$ cat config.mk
export PLATFORM = asap7
export DESIGN_NAME = q_vector_converter
export DESIGN_NICKNAME = d
export VERILOG_FILES = /design/src/rtl/q_format_pkg.sv /design/src/rtl/q_lane_round_sat.sv /design/src/rtl/q_vector_converter.sv
export SDC_FILE = /design/constraint.sdc
export NUM_CORES = 1
export LEC_CHECK = 0
export ABC_AREA = 0
export BUFFER_PORTS_ARGS = -buffer_cell BUFx4_ASAP7_75t_R
export CORE_AREA = 1 1 5.1 5.3
export CORNER = BC
export CTS_BUF_LIST = BUFx2_ASAP7_75t_R
export CTS_CLUSTER_DIAMETER = 25
export DETAILED_ROUTE_END_ITERATION = 12
export DIE_AREA = 0 0 6.1 6.3
export PLACE_DENSITY_LB_ADDON = 0.08
export RECOVER_POWER = 50
export SYNTH_ARGS = -nofsm -noshare
export SYNTH_HDL_FRONTEND = slang
export SYNTH_SLANG_ARGS = --single-unit
$ cat constraint.sdc
# times in ps, capacitances in fF
create_clock -name aclk -period 230 [get_ports aclk]
set_clock_uncertainty 5 [all_clocks]
set_input_delay 34.5 -clock aclk [delete_from_list [all_inputs] [get_ports aclk]]
set_output_delay 34.5 -clock aclk [all_outputs]
set_load 3 [all_outputs]
$ cat src/rtl/q_format_pkg.sv
// -----------------------------------------------------------------------------
// q_format_pkg
// Shared helpers for signed Q-format conversion:
//   - aligned()           : rounds a bit width up to a whole number of bytes
//                           (lane pitch inside tdata)
//   - ROUND_* constants   : rounding mode selectors
//   - sat_max()/sat_min() : most positive / most negative two's complement
//                           value of a given width, returned in the low bits
//                           of a 64-bit vector
// -----------------------------------------------------------------------------
package q_format_pkg;

    localparam int ROUND_TRUNC      = 0;
    localparam int ROUND_HALF_UP    = 1;
    localparam int ROUND_CONVERGENT = 2;

    function automatic int aligned(input int w);
        return ((w + 7) / 8) * 8;
    endfunction

    // {0,1...1} in the low w bits
    function automatic logic [63:0] sat_max(input int w);
        return (64'd1 << (w - 1)) - 64'd1;
    endfunction

    // {1,0...0} in the low w bits
    function automatic logic [63:0] sat_min(input int w);
        return 64'd1 << (w - 1);
    endfunction

endpackage

$ cat src/rtl/q_lane_round_sat.sv
// -----------------------------------------------------------------------------
// q_lane_round_sat
// Combinational datapath of one lane, split at the pipeline register:
//   front half: in_i (Q M_IN.N_IN) -> rnd_o (M_IN+N_OUT+2 bits: sign, carry
//               guard, integer, fraction), rounding per ROUND_MODE
//   back half : rnd_i (registered rnd_o) -> out_o (Q M_OUT.N_OUT), saturated
//               or wrapped per SATURATE
// Ports:
//   in_i   [M_IN+N_IN+1]    input lane value
//   rnd_o  [M_IN+N_OUT+2]   rounded value, to be registered by the parent
//   rnd_i  [M_IN+N_OUT+2]   registered rounded value
//   out_o  [M_OUT+N_OUT+1]  range-limited output value
//   ovf_o  [1]              overflow flag (only with Q_VECTOR_CONVERTER_OVF_FLAG_EN)
// -----------------------------------------------------------------------------
module q_lane_round_sat
    import q_format_pkg::*;
#(
    parameter int M_IN       = 1,
    parameter int N_IN       = 1,
    parameter int M_OUT      = 1,
    parameter int N_OUT      = 1,
    parameter int ROUND_MODE = ROUND_TRUNC,
    parameter int SATURATE   = 1
) (
    input  logic [M_IN+N_IN:0]    in_i,
    output logic [M_IN+N_OUT+1:0] rnd_o,
    input  logic [M_IN+N_OUT+1:0] rnd_i,
    output logic [M_OUT+N_OUT:0]  out_o
`ifdef Q_VECTOR_CONVERTER_OVF_FLAG_EN
    ,
    output logic                  ovf_o
`endif
);

    localparam int WI = M_IN + N_IN + 1;
    localparam int RW = M_IN + N_OUT + 2;
    localparam int WO = M_OUT + N_OUT + 1;
    localparam int D  = N_IN - N_OUT;

    localparam logic [63:0]   MAX_64 = sat_max(WO);
    localparam logic [63:0]   MIN_64 = sat_min(WO);
    localparam logic [WO-1:0] MAX_V  = MAX_64[WO-1:0];
    localparam logic [WO-1:0] MIN_V  = MIN_64[WO-1:0];

    // ---------------- front half: rounding ----------------
    if (D <= 0) begin : g_expand
        // Gaining fraction bits is exact: sign-extend, then zero-fill below.
        localparam int SH = -D;
        logic signed [RW-1:0] ext;
        assign ext   = RW'($signed(in_i));
        assign rnd_o = ext <<< SH;
    end else begin : g_shrink
        // One extra bit above the sign absorbs the carry that rounding can
        // produce at the positive end.
        logic signed [WI:0] ext;
        logic signed [WI:0] bias;
        logic signed [WI:0] sum;
        assign ext = {in_i[WI-1], in_i};
        if (ROUND_MODE == ROUND_HALF_UP) begin : g_half_up
            assign bias = (WI+1)'(1) << (D - 1);
        end else if (ROUND_MODE == ROUND_CONVERGENT) begin : g_conv
            // Ties round up only when the kept LSB is odd -> ties land on even.
            assign bias = ((WI+1)'(1) << (D - 1)) - (WI+1)'(1) + (WI+1)'(in_i[D]);
        end else begin : g_trunc
            assign bias = '0;
        end
        assign sum   = ext + bias;
        assign rnd_o = RW'(sum >>> D);
    end

    // ---------------- back half: range limiting ----------------
    if (RW > WO) begin : g_narrow
        if (SATURATE != 0) begin : g_sat
            logic ovf;
            // Everything above the output sign must be copies of the true sign.
            assign ovf   = rnd_i[RW-1:WO-1] != {(RW-WO+1){rnd_i[RW-1]}};
            assign out_o = ovf ? (rnd_i[RW-1] ? MIN_V : MAX_V) : rnd_i[WO-1:0];
`ifdef Q_VECTOR_CONVERTER_OVF_FLAG_EN
            assign ovf_o = ovf;
`endif
        end else begin : g_wrap
            assign out_o = rnd_i[WO-1:0];
`ifdef Q_VECTOR_CONVERTER_OVF_FLAG_EN
            assign ovf_o = rnd_i[RW-1:WO-1] != {(RW-WO+1){rnd_i[RW-1]}};
`else
            logic unused_hi;
            assign unused_hi = ^rnd_i[RW-1:WO];
`endif
        end
    end else begin : g_wide
        // Output range covers every rounded value: plain sign extension.
        assign out_o = WO'($signed(rnd_i));
`ifdef Q_VECTOR_CONVERTER_OVF_FLAG_EN
        assign ovf_o = 1'b0;
`endif
    end

endmodule

$ cat src/rtl/q_vector_converter.sv
// -----------------------------------------------------------------------------
// q_vector_converter
// Multi-lane AXI-Stream signed Q-format converter, Q M_IN.N_IN -> Q M_OUT.N_OUT,
// two registered stages (round, range), one beat per cycle, global stall.
// Optional feature macro: Q_VECTOR_CONVERTER_OVF_FLAG_EN (adds m_axis_tuser
// per-lane overflow flags and a saturating 16-bit ovf_count).
// Ports:
//   aclk, aresetn       clock, asynchronous active-low reset
//   s_axis_tdata        LANES lanes, lane k at [k*LW_IN +: LW_IN]
//   s_axis_tvalid/tready/tlast   input handshake
//   m_axis_tdata        LANES lanes, lane k at [k*LW_OUT +: LW_OUT], pad = 0
//   m_axis_tvalid/tready/tlast   output handshake
//   m_axis_tuser        per-lane overflow flag (macro only)
//   ovf_count           beats with any lane overflowed, sticks at 0xFFFF (macro only)
// -----------------------------------------------------------------------------
module q_vector_converter
    import q_format_pkg::*;
#(
    parameter int LANES      = 1,
    parameter int M_IN       = 1,
    parameter int N_IN       = 1,
    parameter int M_OUT      = 1,
    parameter int N_OUT      = 1,
    parameter int ROUND_MODE = ROUND_TRUNC,
    parameter int SATURATE   = 1
) (
    input  logic                                          aclk,
    input  logic                                          aresetn,
    input  logic [LANES*aligned(M_IN+N_IN+1)-1:0]         s_axis_tdata,
    input  logic                                          s_axis_tvalid,
    output logic                                          s_axis_tready,
    input  logic                                          s_axis_tlast,
    output logic [LANES*aligned(M_OUT+N_OUT+1)-1:0]       m_axis_tdata,
    output logic                                          m_axis_tvalid,
    input  logic                                          m_axis_tready,
`ifdef Q_VECTOR_CONVERTER_OVF_FLAG_EN
    output logic [LANES-1:0]                              m_axis_tuser,
    output logic [15:0]                                   ovf_count,
`endif
    output logic                                          m_axis_tlast
);

    localparam int WI     = M_IN + N_IN + 1;
    localparam int RW     = M_IN + N_OUT + 2;
    localparam int WO     = M_OUT + N_OUT + 1;
    localparam int LW_IN  = aligned(WI);
    localparam int LW_OUT = aligned(WO);

    if (ROUND_MODE > ROUND_CONVERGENT) begin : g_bad_round_mode
        $error("q_vector_converter: ROUND_MODE must be 0, 1 or 2");
    end

    logic                    en;
    logic                    s1_valid_q;
    logic                    s1_last_q;
    logic [LANES*RW-1:0]     s1_rnd_d;
    logic [LANES*RW-1:0]     s1_rnd_q;
    logic                    m_valid_q;
    logic                    m_last_q;
    logic [LANES*LW_OUT-1:0] m_data_d;
    logic [LANES*LW_OUT-1:0] m_data_q;
`ifdef Q_VECTOR_CONVERTER_OVF_FLAG_EN
    logic [LANES-1:0]        lane_ovf;
    logic [LANES-1:0]        m_user_q;
    logic [15:0]             ovf_cnt_q;
`endif

    // Whole pipeline moves together: it advances whenever the output register
    // is empty or is being drained this cycle.
    assign en            = !m_valid_q || m_axis_tready;
    assign s_axis_tready = aresetn && en;

    for (genvar k = 0; k < LANES; k++) begin : g_lane
        logic [WI-1:0] in_w;
        logic [WO-1:0] out_w;

        assign in_w = s_axis_tdata[k*LW_IN +: WI];
        if (LW_IN > WI) begin : g_pad
            logic unused_pad;
            assign unused_pad = ^s_axis_tdata[k*LW_IN+WI +: LW_IN-WI];
        end

        q_lane_round_sat #(
            .M_IN       (M_IN),
            .N_IN       (N_IN),
            .M_OUT      (M_OUT),
            .N_OUT      (N_OUT),
            .ROUND_MODE (ROUND_MODE),
            .SATURATE   (SATURATE)
        ) u_lane (
            .in_i  (in_w),
            .rnd_o (s1_rnd_d[k*RW +: RW]),
            .rnd_i (s1_rnd_q[k*RW +: RW]),
            .out_o (out_w)
`ifdef Q_VECTOR_CONVERTER_OVF_FLAG_EN
            ,
            .ovf_o (lane_ovf[k])
`endif
        );

        // Zero-extension keeps the lane padding bits at 0.
        assign m_data_d[k*LW_OUT +: LW_OUT] = LW_OUT'(out_w);
    end

    // NOTE: state updates use non-blocking assignments so every register
    // samples the pre-edge value of its neighbour; blocking here would let a
    // beat fall through both stages in one edge.
    // NOTE: the datapath registers are reset as well, because tdata must read
    // as zero out of reset and the stages are small flops, not RAM.
    always_ff @(posedge aclk or negedge aresetn) begin
        if (!aresetn) begin
            s1_valid_q <= 1'b0;
            s1_last_q  <= 1'b0;
            s1_rnd_q   <= '0;
            m_valid_q  <= 1'b0;
            m_last_q   <= 1'b0;
            m_data_q   <= '0;
        end else if (en) begin
            s1_valid_q <= s_axis_tvalid;
            s1_last_q  <= s_axis_tvalid && s_axis_tlast;
            s1_rnd_q   <= s1_rnd_d;
            m_valid_q  <= s1_valid_q;
            m_last_q   <= s1_last_q;
            m_data_q   <= m_data_d;
        end
    end

`ifdef Q_VECTOR_CONVERTER_OVF_FLAG_EN
    always_ff @(posedge aclk or negedge aresetn) begin
        if (!aresetn) begin
            m_user_q  <= '0;
            ovf_cnt_q <= '0;
        end else if (en) begin
            m_user_q <= s1_valid_q ? lane_ovf : '0;
            // Counted as the beat enters the output register, so the count
            // already includes the beat currently presented.
            if (s1_valid_q && (|lane_ovf) && (ovf_cnt_q != 16'hFFFF)) begin
                ovf_cnt_q <= ovf_cnt_q + 16'd1;
            end
        end
    end

    assign m_axis_tuser = m_user_q;
    assign ovf_count    = ovf_cnt_q;
`endif

    assign m_axis_tdata  = m_data_q;
    assign m_axis_tvalid = m_valid_q;
    assign m_axis_tlast  = m_last_q;

endmodule

==> Word level (Yosys, flattened, before mapping) <==
Index checks and enable logic that the tools add are counted.
{ "totals": {"out_inout_bits": 11, "in_bits": 13, "word_cells": 13, "regBits": 10} }
{ "classes": {"eq_ne": 1, "n_reduce_logical": 4, "mux": 2} }
{ "ops": {"columns": ["op", "n"], "rows": [
  ["$mux W3", 2],
  ["$logic_and A1 B1 Y1", 2],
  ["$logic_not A1 Y1", 1],
  ["$logic_or A1 B1 Y1", 1],
  ["$ne A1 B1 Y1", 1]
]} }

==> Longest topological paths before layout <==
Gate-level depths: netlist (run 1).
{ "depth": {"word_depth": 3, "ltp_mapped": 3, "depth_no_buf": 2} }

==> Cells and area by module <==
From an unflattened synthesis (run 1), not the netlist that was laid out.
{ "unflattened": {"cells_unflattened": 63, "area_unflattened_um2": 8.558} }
{ "modules_own_cells": {"columns": ["module", "cells_each", "area_per_inst_um2", "instances"], "rows": [
  ["q_vector_converter", 55, 7.873, 1],
  ["q_lane_round_sat", 8, 0.685, 1]
]} }

==> Least setup slack after synthesis (run 1) <==
No wires, ideal clock.
{ "synth_path": {"path_kind": "reg2out", "startpoint": "register m_valid_q, in the netlist m_axis_tvalid", "endpoint": "output port s_axis_tready", "setup_slack_ps": 103.6, "t_arrival_ps": 86.9, "required_ps": 190.5, "stages_incl_launch_ff": 3, "n_path_buf": 1, "path_cell_list": "DFFASRHQNx1 -> BUFx3 -> OA21x2"} }
{ "synth_via": {"elab_chain_cells": 3} }
{ "synth_rtl": {"columns": ["item", "line", "rtl"], "rows": [
  ["start, declared", "q_vector_converter.sv:58", "logic m_valid_q;"],
  ["start signal, assigned", "q_vector_converter.sv:122", "m_valid_q <= s1_valid_q;"],
  ["$logic_not A1 Y1", "q_vector_converter.sv:70", "assign en = !m_valid_q || m_axis_tready;"],
  ["$logic_or A1 B1 Y1", "q_vector_converter.sv:70", null],
  ["$logic_and A1 B1 Y1", "q_vector_converter.sv:71", "assign s_axis_tready = aresetn && en;"],
  ["end, declared", "q_vector_converter.sv:31", "output logic s_axis_tready,"]
]} }
Every way passes these cells.

==> Worst setup path after layout (run 1) <==
Ends and elaborated chain as after synthesis.

==> results of run 1 <==
[layout by cell type (no fill, tap or decap), drive strengths merged]
master	synthesis	routed
OA211	1	1
BUF	7	17
NOR2	1	1
AO21	5	5
DFFASRHQN	10	10
TIELO	1	5
AOI21	4	4
OR2	1	1
OA21	9	9
TIEHI	1	10
INV	10	11
[critical path, stage by stage (launching register included)]
cell	delay [ps]
DFFASRHQNx1	68
OA21x2	26
BUFx4	19
[worst max path at each step]
stage               depth (start not counted)               endpoint  slack [ps]
floorplan                                   2          s_axis_tready         104
global placement                            2  s1_last_q$_DFFE_PN0P_          77
detailed placement                          2  s1_last_q$_DFFE_PN0P_          78
CTS                                         2          s_axis_tready          46
global route                                2          s_axis_tready          43
finish                                      2          s_axis_tready          46
[power groups by stage]
stage               Clock (mW)  Sequential, mW  Combinational [mW]
floorplan                    0          0.0756              0.0414
global placement             0          0.0791              0.0540
detailed placement           0          0.0790              0.0544
CTS                     0.0448          0.0777              0.0547
global route            0.0459          0.0784              0.0567
finish                  0.0432          0.0777              0.0542
[routing by layer]
metal	wire length [µm]	track usage, %
M6	0	0
M3	48	6.75
M2	38	6.87
M7	0	0
M4	18	2.98
M5	10	3.81
[stage by stage]
step	std cells	setup slack [ps]	utilization (%)	cell area (µm²)
global route	104	42.6	58.1	9.54
floorplan	63	104	-	7.61
CTS	104	46.2	58.3	9.56
detailed placement	99	78.5	56.2	9.21
global placement	99	77.4	56.2	9.21
finish	104	46.2	58.1	9.54
[state kept, by name, summed over array words and instances, names as in the netlist]
signal / flops
m_axis_tvalid: 1
s1_last_q: 1
s1_rnd_q: 3
m_axis_tdata: 3
m_axis_tlast: 1
s1_valid_q: 1
[layout make-up]
type                       count  area share, %
inverter                      10           4.59
clock inverter                 1          0.612
multi-input combinational     21           22.3
tap                           30           9.17
sequential                    10           39.8
timing repair buffer          14           14.4
clock buffer                   3           2.29
tie                           15           6.88
[logic make-up (layout without fill, tap and decap cells)]
| kind of cell | after synthesis | in the layout |
|---|---|---|
| compound gates | 19 | 19 |
| buf+inv | 17 | 28 |
| flops | 10 | 10 |
| other cells | 2 | 15 |
| simple gates | 2 | 2 |
[timing repair]
item                       in CTS  in global routing
hold endpoints to repair       10                  0
hold buffers                    1                  0
setup endpoints to repair       0                  0
setup buffers                   0                  0
==> key figures, run 1 <==
Power and ir drop
  – Power Density: 18400 nW/µm²
  – Switching power share of the total: 34.1%
  – Switching power: 0.0598 mW
  – LEAKAGE: 3.76 nW
  – Sequential power share: 44.3%
  – Internal: 0.115 mW
  – Clock Power Share: 24.7%
  – Logic pwr share: 31.0%
  – Max VDD drop: 3.62 mV
  – Power consumption: 0.175 mW

Routing
  – # DRC: 0
  – Routed wire length: 116 µm
  – 1st-iter DRT viols: 0
  – Router iterations before antenna repair: 1
  – WL per Instance: 1.12 µm
  – DR vias: 478
  – Post-route ant nets: 0
  – Via/cell ratio: 4.60

STA
  – Period utilization: 79.9%
  – RSZ-0062 raised after global routing: false
  – Pin slew with the least headroom to its limit: 65.8 ps
  – Hold slack: 10.2 ps
  – Rel. slew slack: 79.4%
  – Min Tclk post-route: 184 ps
  – Fin. max-slew vios: 0
  – Max Clock Freq: 5.44 GHz
  – Post-Route Setup TNS: 0 ps
  – Setup Viol. Count Final: 0
  – Hold Vio Cnt, Final: 0

Cells and area
  – Layout area overhead: 35.4%
  – Final #Nets: 88
  – Area of the multi-input gates: 2.13 µm²
  – FILL cells: 100
  – N_diodes: 0
  – Share of layout cells above drive strength 1: 40.5%
  – Area taken by flip-flops and latches: 3.79 µm²

Setup path
  – Crit path capture type: output pin
  – R2r endpoint: s1_last_q$_DFFE_PN0P_
  – Worst Setup Start Kind: register
  – Req. time, crit path: 191 ps
  – R2R depth: 2
  – Kind of critical path: register to output pin
  – WP data arrival: 144 ps
  – Crit-path max FO: 12
  – CP startpoint: m_axis_tvalid$_DFFE_PN0P_
  – Crit Reg-Reg Startpoint: m_axis_tvalid$_DFFE_PN0P_
  – Reg2reg setup slack: 77 ps

Placement
  – Routability congestion estimate: 0.496
  – Post-DP HPWL: 88.4 µm
  – Port Buffers: 13

Clock tree
  – Clock Sinks: 10
  – Worst-Skew Late Latency: 29 ps
  – CTS tree: built
  – Clock transition at path regs: 16 ps
  – Post-CTS sizing: 0
  – Root Buffer: BUFx2
  – Htree depth: 1
  – Num CTS Buffers: 3
  – Clock Path Buffers: 2

Synthesis
  – Adder-cell share of the synthesized area: 0%
  – Synth Register Bits: 10
  – Largest family of logic cells by synthesized area: compound AO/OA/AOI/OAI gates
  – Syn Std Cell Area: 7.04 µm²
  – Post-synth top cells: 10 x DFFASRHQNx1, 10 x INVx1, 9 x OA21x2
  – Gate Count Post-Synth: 50
  – Compound-Gate Fraction of Synth Area: 27.7%
  – Top_reg_cell synth: DFFASRHQNx1
  – Synth top area cells: DFFASRHQNx1 54%, OA21x2 13%, AOI21x1 6.6%, INVx1 6.2%, BUFx2 5.2%
  – Async set-reset flop share out of synthesis: 100%
  – XOR/XNOR Fraction of Synth Area: 0%
  – Yosys warns: 1
  – Seq/Total Area, Yosys: 53.8%
  – Post-synth top area share: 53.8%
  – Mean Syn Cell Area: 0.141 µm²
  – Simple-gate portion of the synthesized area: 2.48%
  – Synth cell types: 14
  – Synth area leader: DFFASRHQNx1

Floorplanning
  – Die Width: 6.10 µm
  – DIE AREA: 38.4 µm²
  – Initial core utilization: 42.9%
  – Die height: 6.30 µm
  – Row count: 15
  – Core area: 16.4 µm²
  – Ports: 24

GRT
  – Largest net degree at the start of global routing: 13
  – First-pass GRT wire length: 188 µm
  – GRT Overall Usage: 4.05%
  – Vias in the first global route: 465
  – Grt ovf: 0

Hold path
  – Worst min-delay path category: primary input to asynchronous set/reset pin

Outcome
  – Status: complete, no violations

Flow run
  – Maxcap violations: 0
No activity file was read; power rests on OpenSTA's default activity.
==> inputs of run 2 (changes only) <==
clock period = 190 ps   (was 230 ps; I/O delays follow)
==> run 2 against run 1 <==
  * Critical path depth is the same
  * Power increased by 22%
  * Sequential share of layout area unchanged
  * Non-clock buffer count unchanged
  * Register-to-register slack got worse by 40 ps
  * Largest power group unchanged
  * Largest cell class unchanged
  * Sequential power up 21%
  * Clock power grew 24%
  * Hold slack got worse by 7.1 ps
==> key figures, run 2 (synthesis results as in run 1) <==
Outcome
  – Status: complete, no violations

Setup path
  – Cell breakdown of the critical path: OA21x2, BUFx4
  – Slowest CP cell: DFFASRHQNx1
  – Crit-path max FO: 12
  – WP data arrival: 144 ps
  – CP max stage delay: 68 ps
  – CP startpoint: m_axis_tvalid$_DFFE_PN0P_
  – Reg2reg setup slack: 37 ps
  – Worst Setup Start Kind: register
  – Crit Reg-Reg Startpoint: m_axis_tvalid$_DFFE_PN0P_
  – Kind of critical path: register to output pin
  – Crit path capture: s_axis_tready
  – WP buf/inv: 1
  – Crit path capture type: output pin
  – Cell family with most CP delay: flip-flops
  – R2R depth: 2
  – Req. time, crit path: 157 ps
  – Crit path depth: 2
  – R2r endpoint: s1_last_q$_DFFE_PN0P_

Cells and area
  – Share of layout cells above drive strength 1: 40.5%
  – Final #Nets: 88
  – Non-Filler Instances: 104
  – N_diodes: 0
  – FILL cells: 104
  – Area taken by flip-flops and latches: 3.79 µm²
  – Area of the multi-input gates: 2.13 µm²
  – Most frequent cells in the layout: 12 x BUFx4, 10 x INVx1, 10 x DFFASRHQNx1, 10 x TIEHIx1, 9 x OA21x2
  – Most common cell after layout, fill and taps aside: BUFx4
  – Layout area overhead: 35.4%

Placement
  – Post-DP HPWL: 88 µm
  – Port Buffers: 13
  – Routability congestion estimate: 0.496
  – Placed cell count: 99
  – Pre-CTS WS: 38.6 ps

STA
  – Rel. slew slack: 79.3%
  – Max Clock Freq: 5.63 GHz
  – Post-route setup slack: 12.5 ps
  – Period utilization: 93.4%
  – Min Tclk post-route: 177 ps
  – Pin slew with the least headroom to its limit: 66.2 ps
  – Setup Viol. Count Final: 0
  – Post-Route Setup TNS: 0 ps
  – RSZ-0062 raised after global routing: false
  – Hold Vio Cnt, Final: 0
  – Fin. max-slew vios: 0

Flow run
  – Maxcap violations: 0

GRT
  – Vias in the first global route: 469
  – First-pass GRT wire length: 198 µm
  – Grt ovf: 0
  – Largest net degree at the start of global routing: 13
  – GRT Overall Usage: 4.25%

Floorplanning
  – Core area: 16.4 µm²
  – Ports: 24
  – Die height: 6.30 µm
  – Row count: 15
  – DIE AREA: 38.4 µm²
  – Initial core utilization: 42.9%
  – Die Width: 6.10 µm

Routing
  – WL M3: 50 µm
  – Router iterations before antenna repair: 2
  – WL per Instance: 1.14 µm
  – Post-route ant nets: 0
  – 1st-iter DRT viols: 3
  – Routed wire length: 119 µm
  – M2 wire length: 42 µm
  – DR vias: 478
  – Via/cell ratio: 4.60
  – DR WL M4: 15 µm
  – # DRC: 0

Clock tree
  – Setup bufs post-CTS: 0
  – Clock Sinks: 10
  – Root Buffer: BUFx2
  – CTS tree: built
  – Clock Path Buffers: 2
  – Num CTS Buffers: 3
  – Clock transition at path regs: 16 ps
  – Htree depth: 1
  – Cts hold-fix bufs: 1
  – Post-CTS sizing: 0
  – Worst-Skew Late Latency: 30 ps

Power and ir drop
  – Max VDD drop: 4.44 mV
  – Power Density: 22300 nW/µm²
  – LEAKAGE: 3.76 nW

Hold path
  – Worst min-delay path category: primary input to asynchronous set/reset pin
## run 2: cell counts in the layout (fill, tap and decap cells not counted)
Identical to the previous run, type by type.
## run 2: cell type report
type	count	area share, %
clock buffer	3	2.29
clock inverter	1	0.612
inverter	10	4.59
multi-input combinational	21	22.3
sequential	10	39.8
tap	30	9.17
tie	15	6.88
timing repair buffer	14	14.4
## run 2: worst min-delay path by stage
stage,from,end,slack [ps],depth (start not counted)
2_1_floorplan,aresetn,m_axis_tdata[0]$_DFFE_PN0P_,7,0
3_3_place_gp,aresetn,m_axis_tdata[0]$_DFFE_PN0P_,33,1
3_5_place_dp,aresetn,m_axis_tdata[0]$_DFFE_PN0P_,33,1
4_1_cts,aresetn,m_axis_tdata[0]$_DFFE_PN0P_,3,2
5_1_grt,aresetn,m_axis_tdata[0]$_DFFE_PN0P_,4,2
6_report,aresetn,m_axis_tdata[0]$_DFFE_PN0P_,3,2
## run 2: metrics by stage
stage	utilization, %	total power [mW]	hold WS (ps)	cell area (µm²)
2_1_floorplan	-	0.142	6.60	7.61
3_3_place_gp	56.2	0.161	33.0	9.21
3_5_place_dp	56.2	0.161	33.0	9.21
4_1_cts	58.3	0.214	2.71	9.56
5_1_grt	58.1	0.220	4.17	9.54
6_report	58.1	0.213	3.17	9.54
## run 2: power breakdown
group / leakage [nW] / switching (mW) / internal [mW]
Sequential: 1.17 / 0.0118 / 0.0820
Clock: 0.163 / 0.0305 / 0.0229
Combinational: 2.43 / 0.0311 / 0.0347
Total: 3.76 / 0.0735 / 0.140
## run 2: layer usage
| metal | GRT usage [%] | up-vias | part of all wire [%] |
|---|---|---|---|
| M2 | 7.61 | 254 | 35 |
| M1 | - | 183 | - |
| M3 | 6.83 | 29 | 42 |
| M5 | 4.13 | 0 | 8.4 |
| M6 | 0 | 0 | 0 |
| M7 | 0 | - | 0 |
| M4 | 2.87 | 12 | 13 |
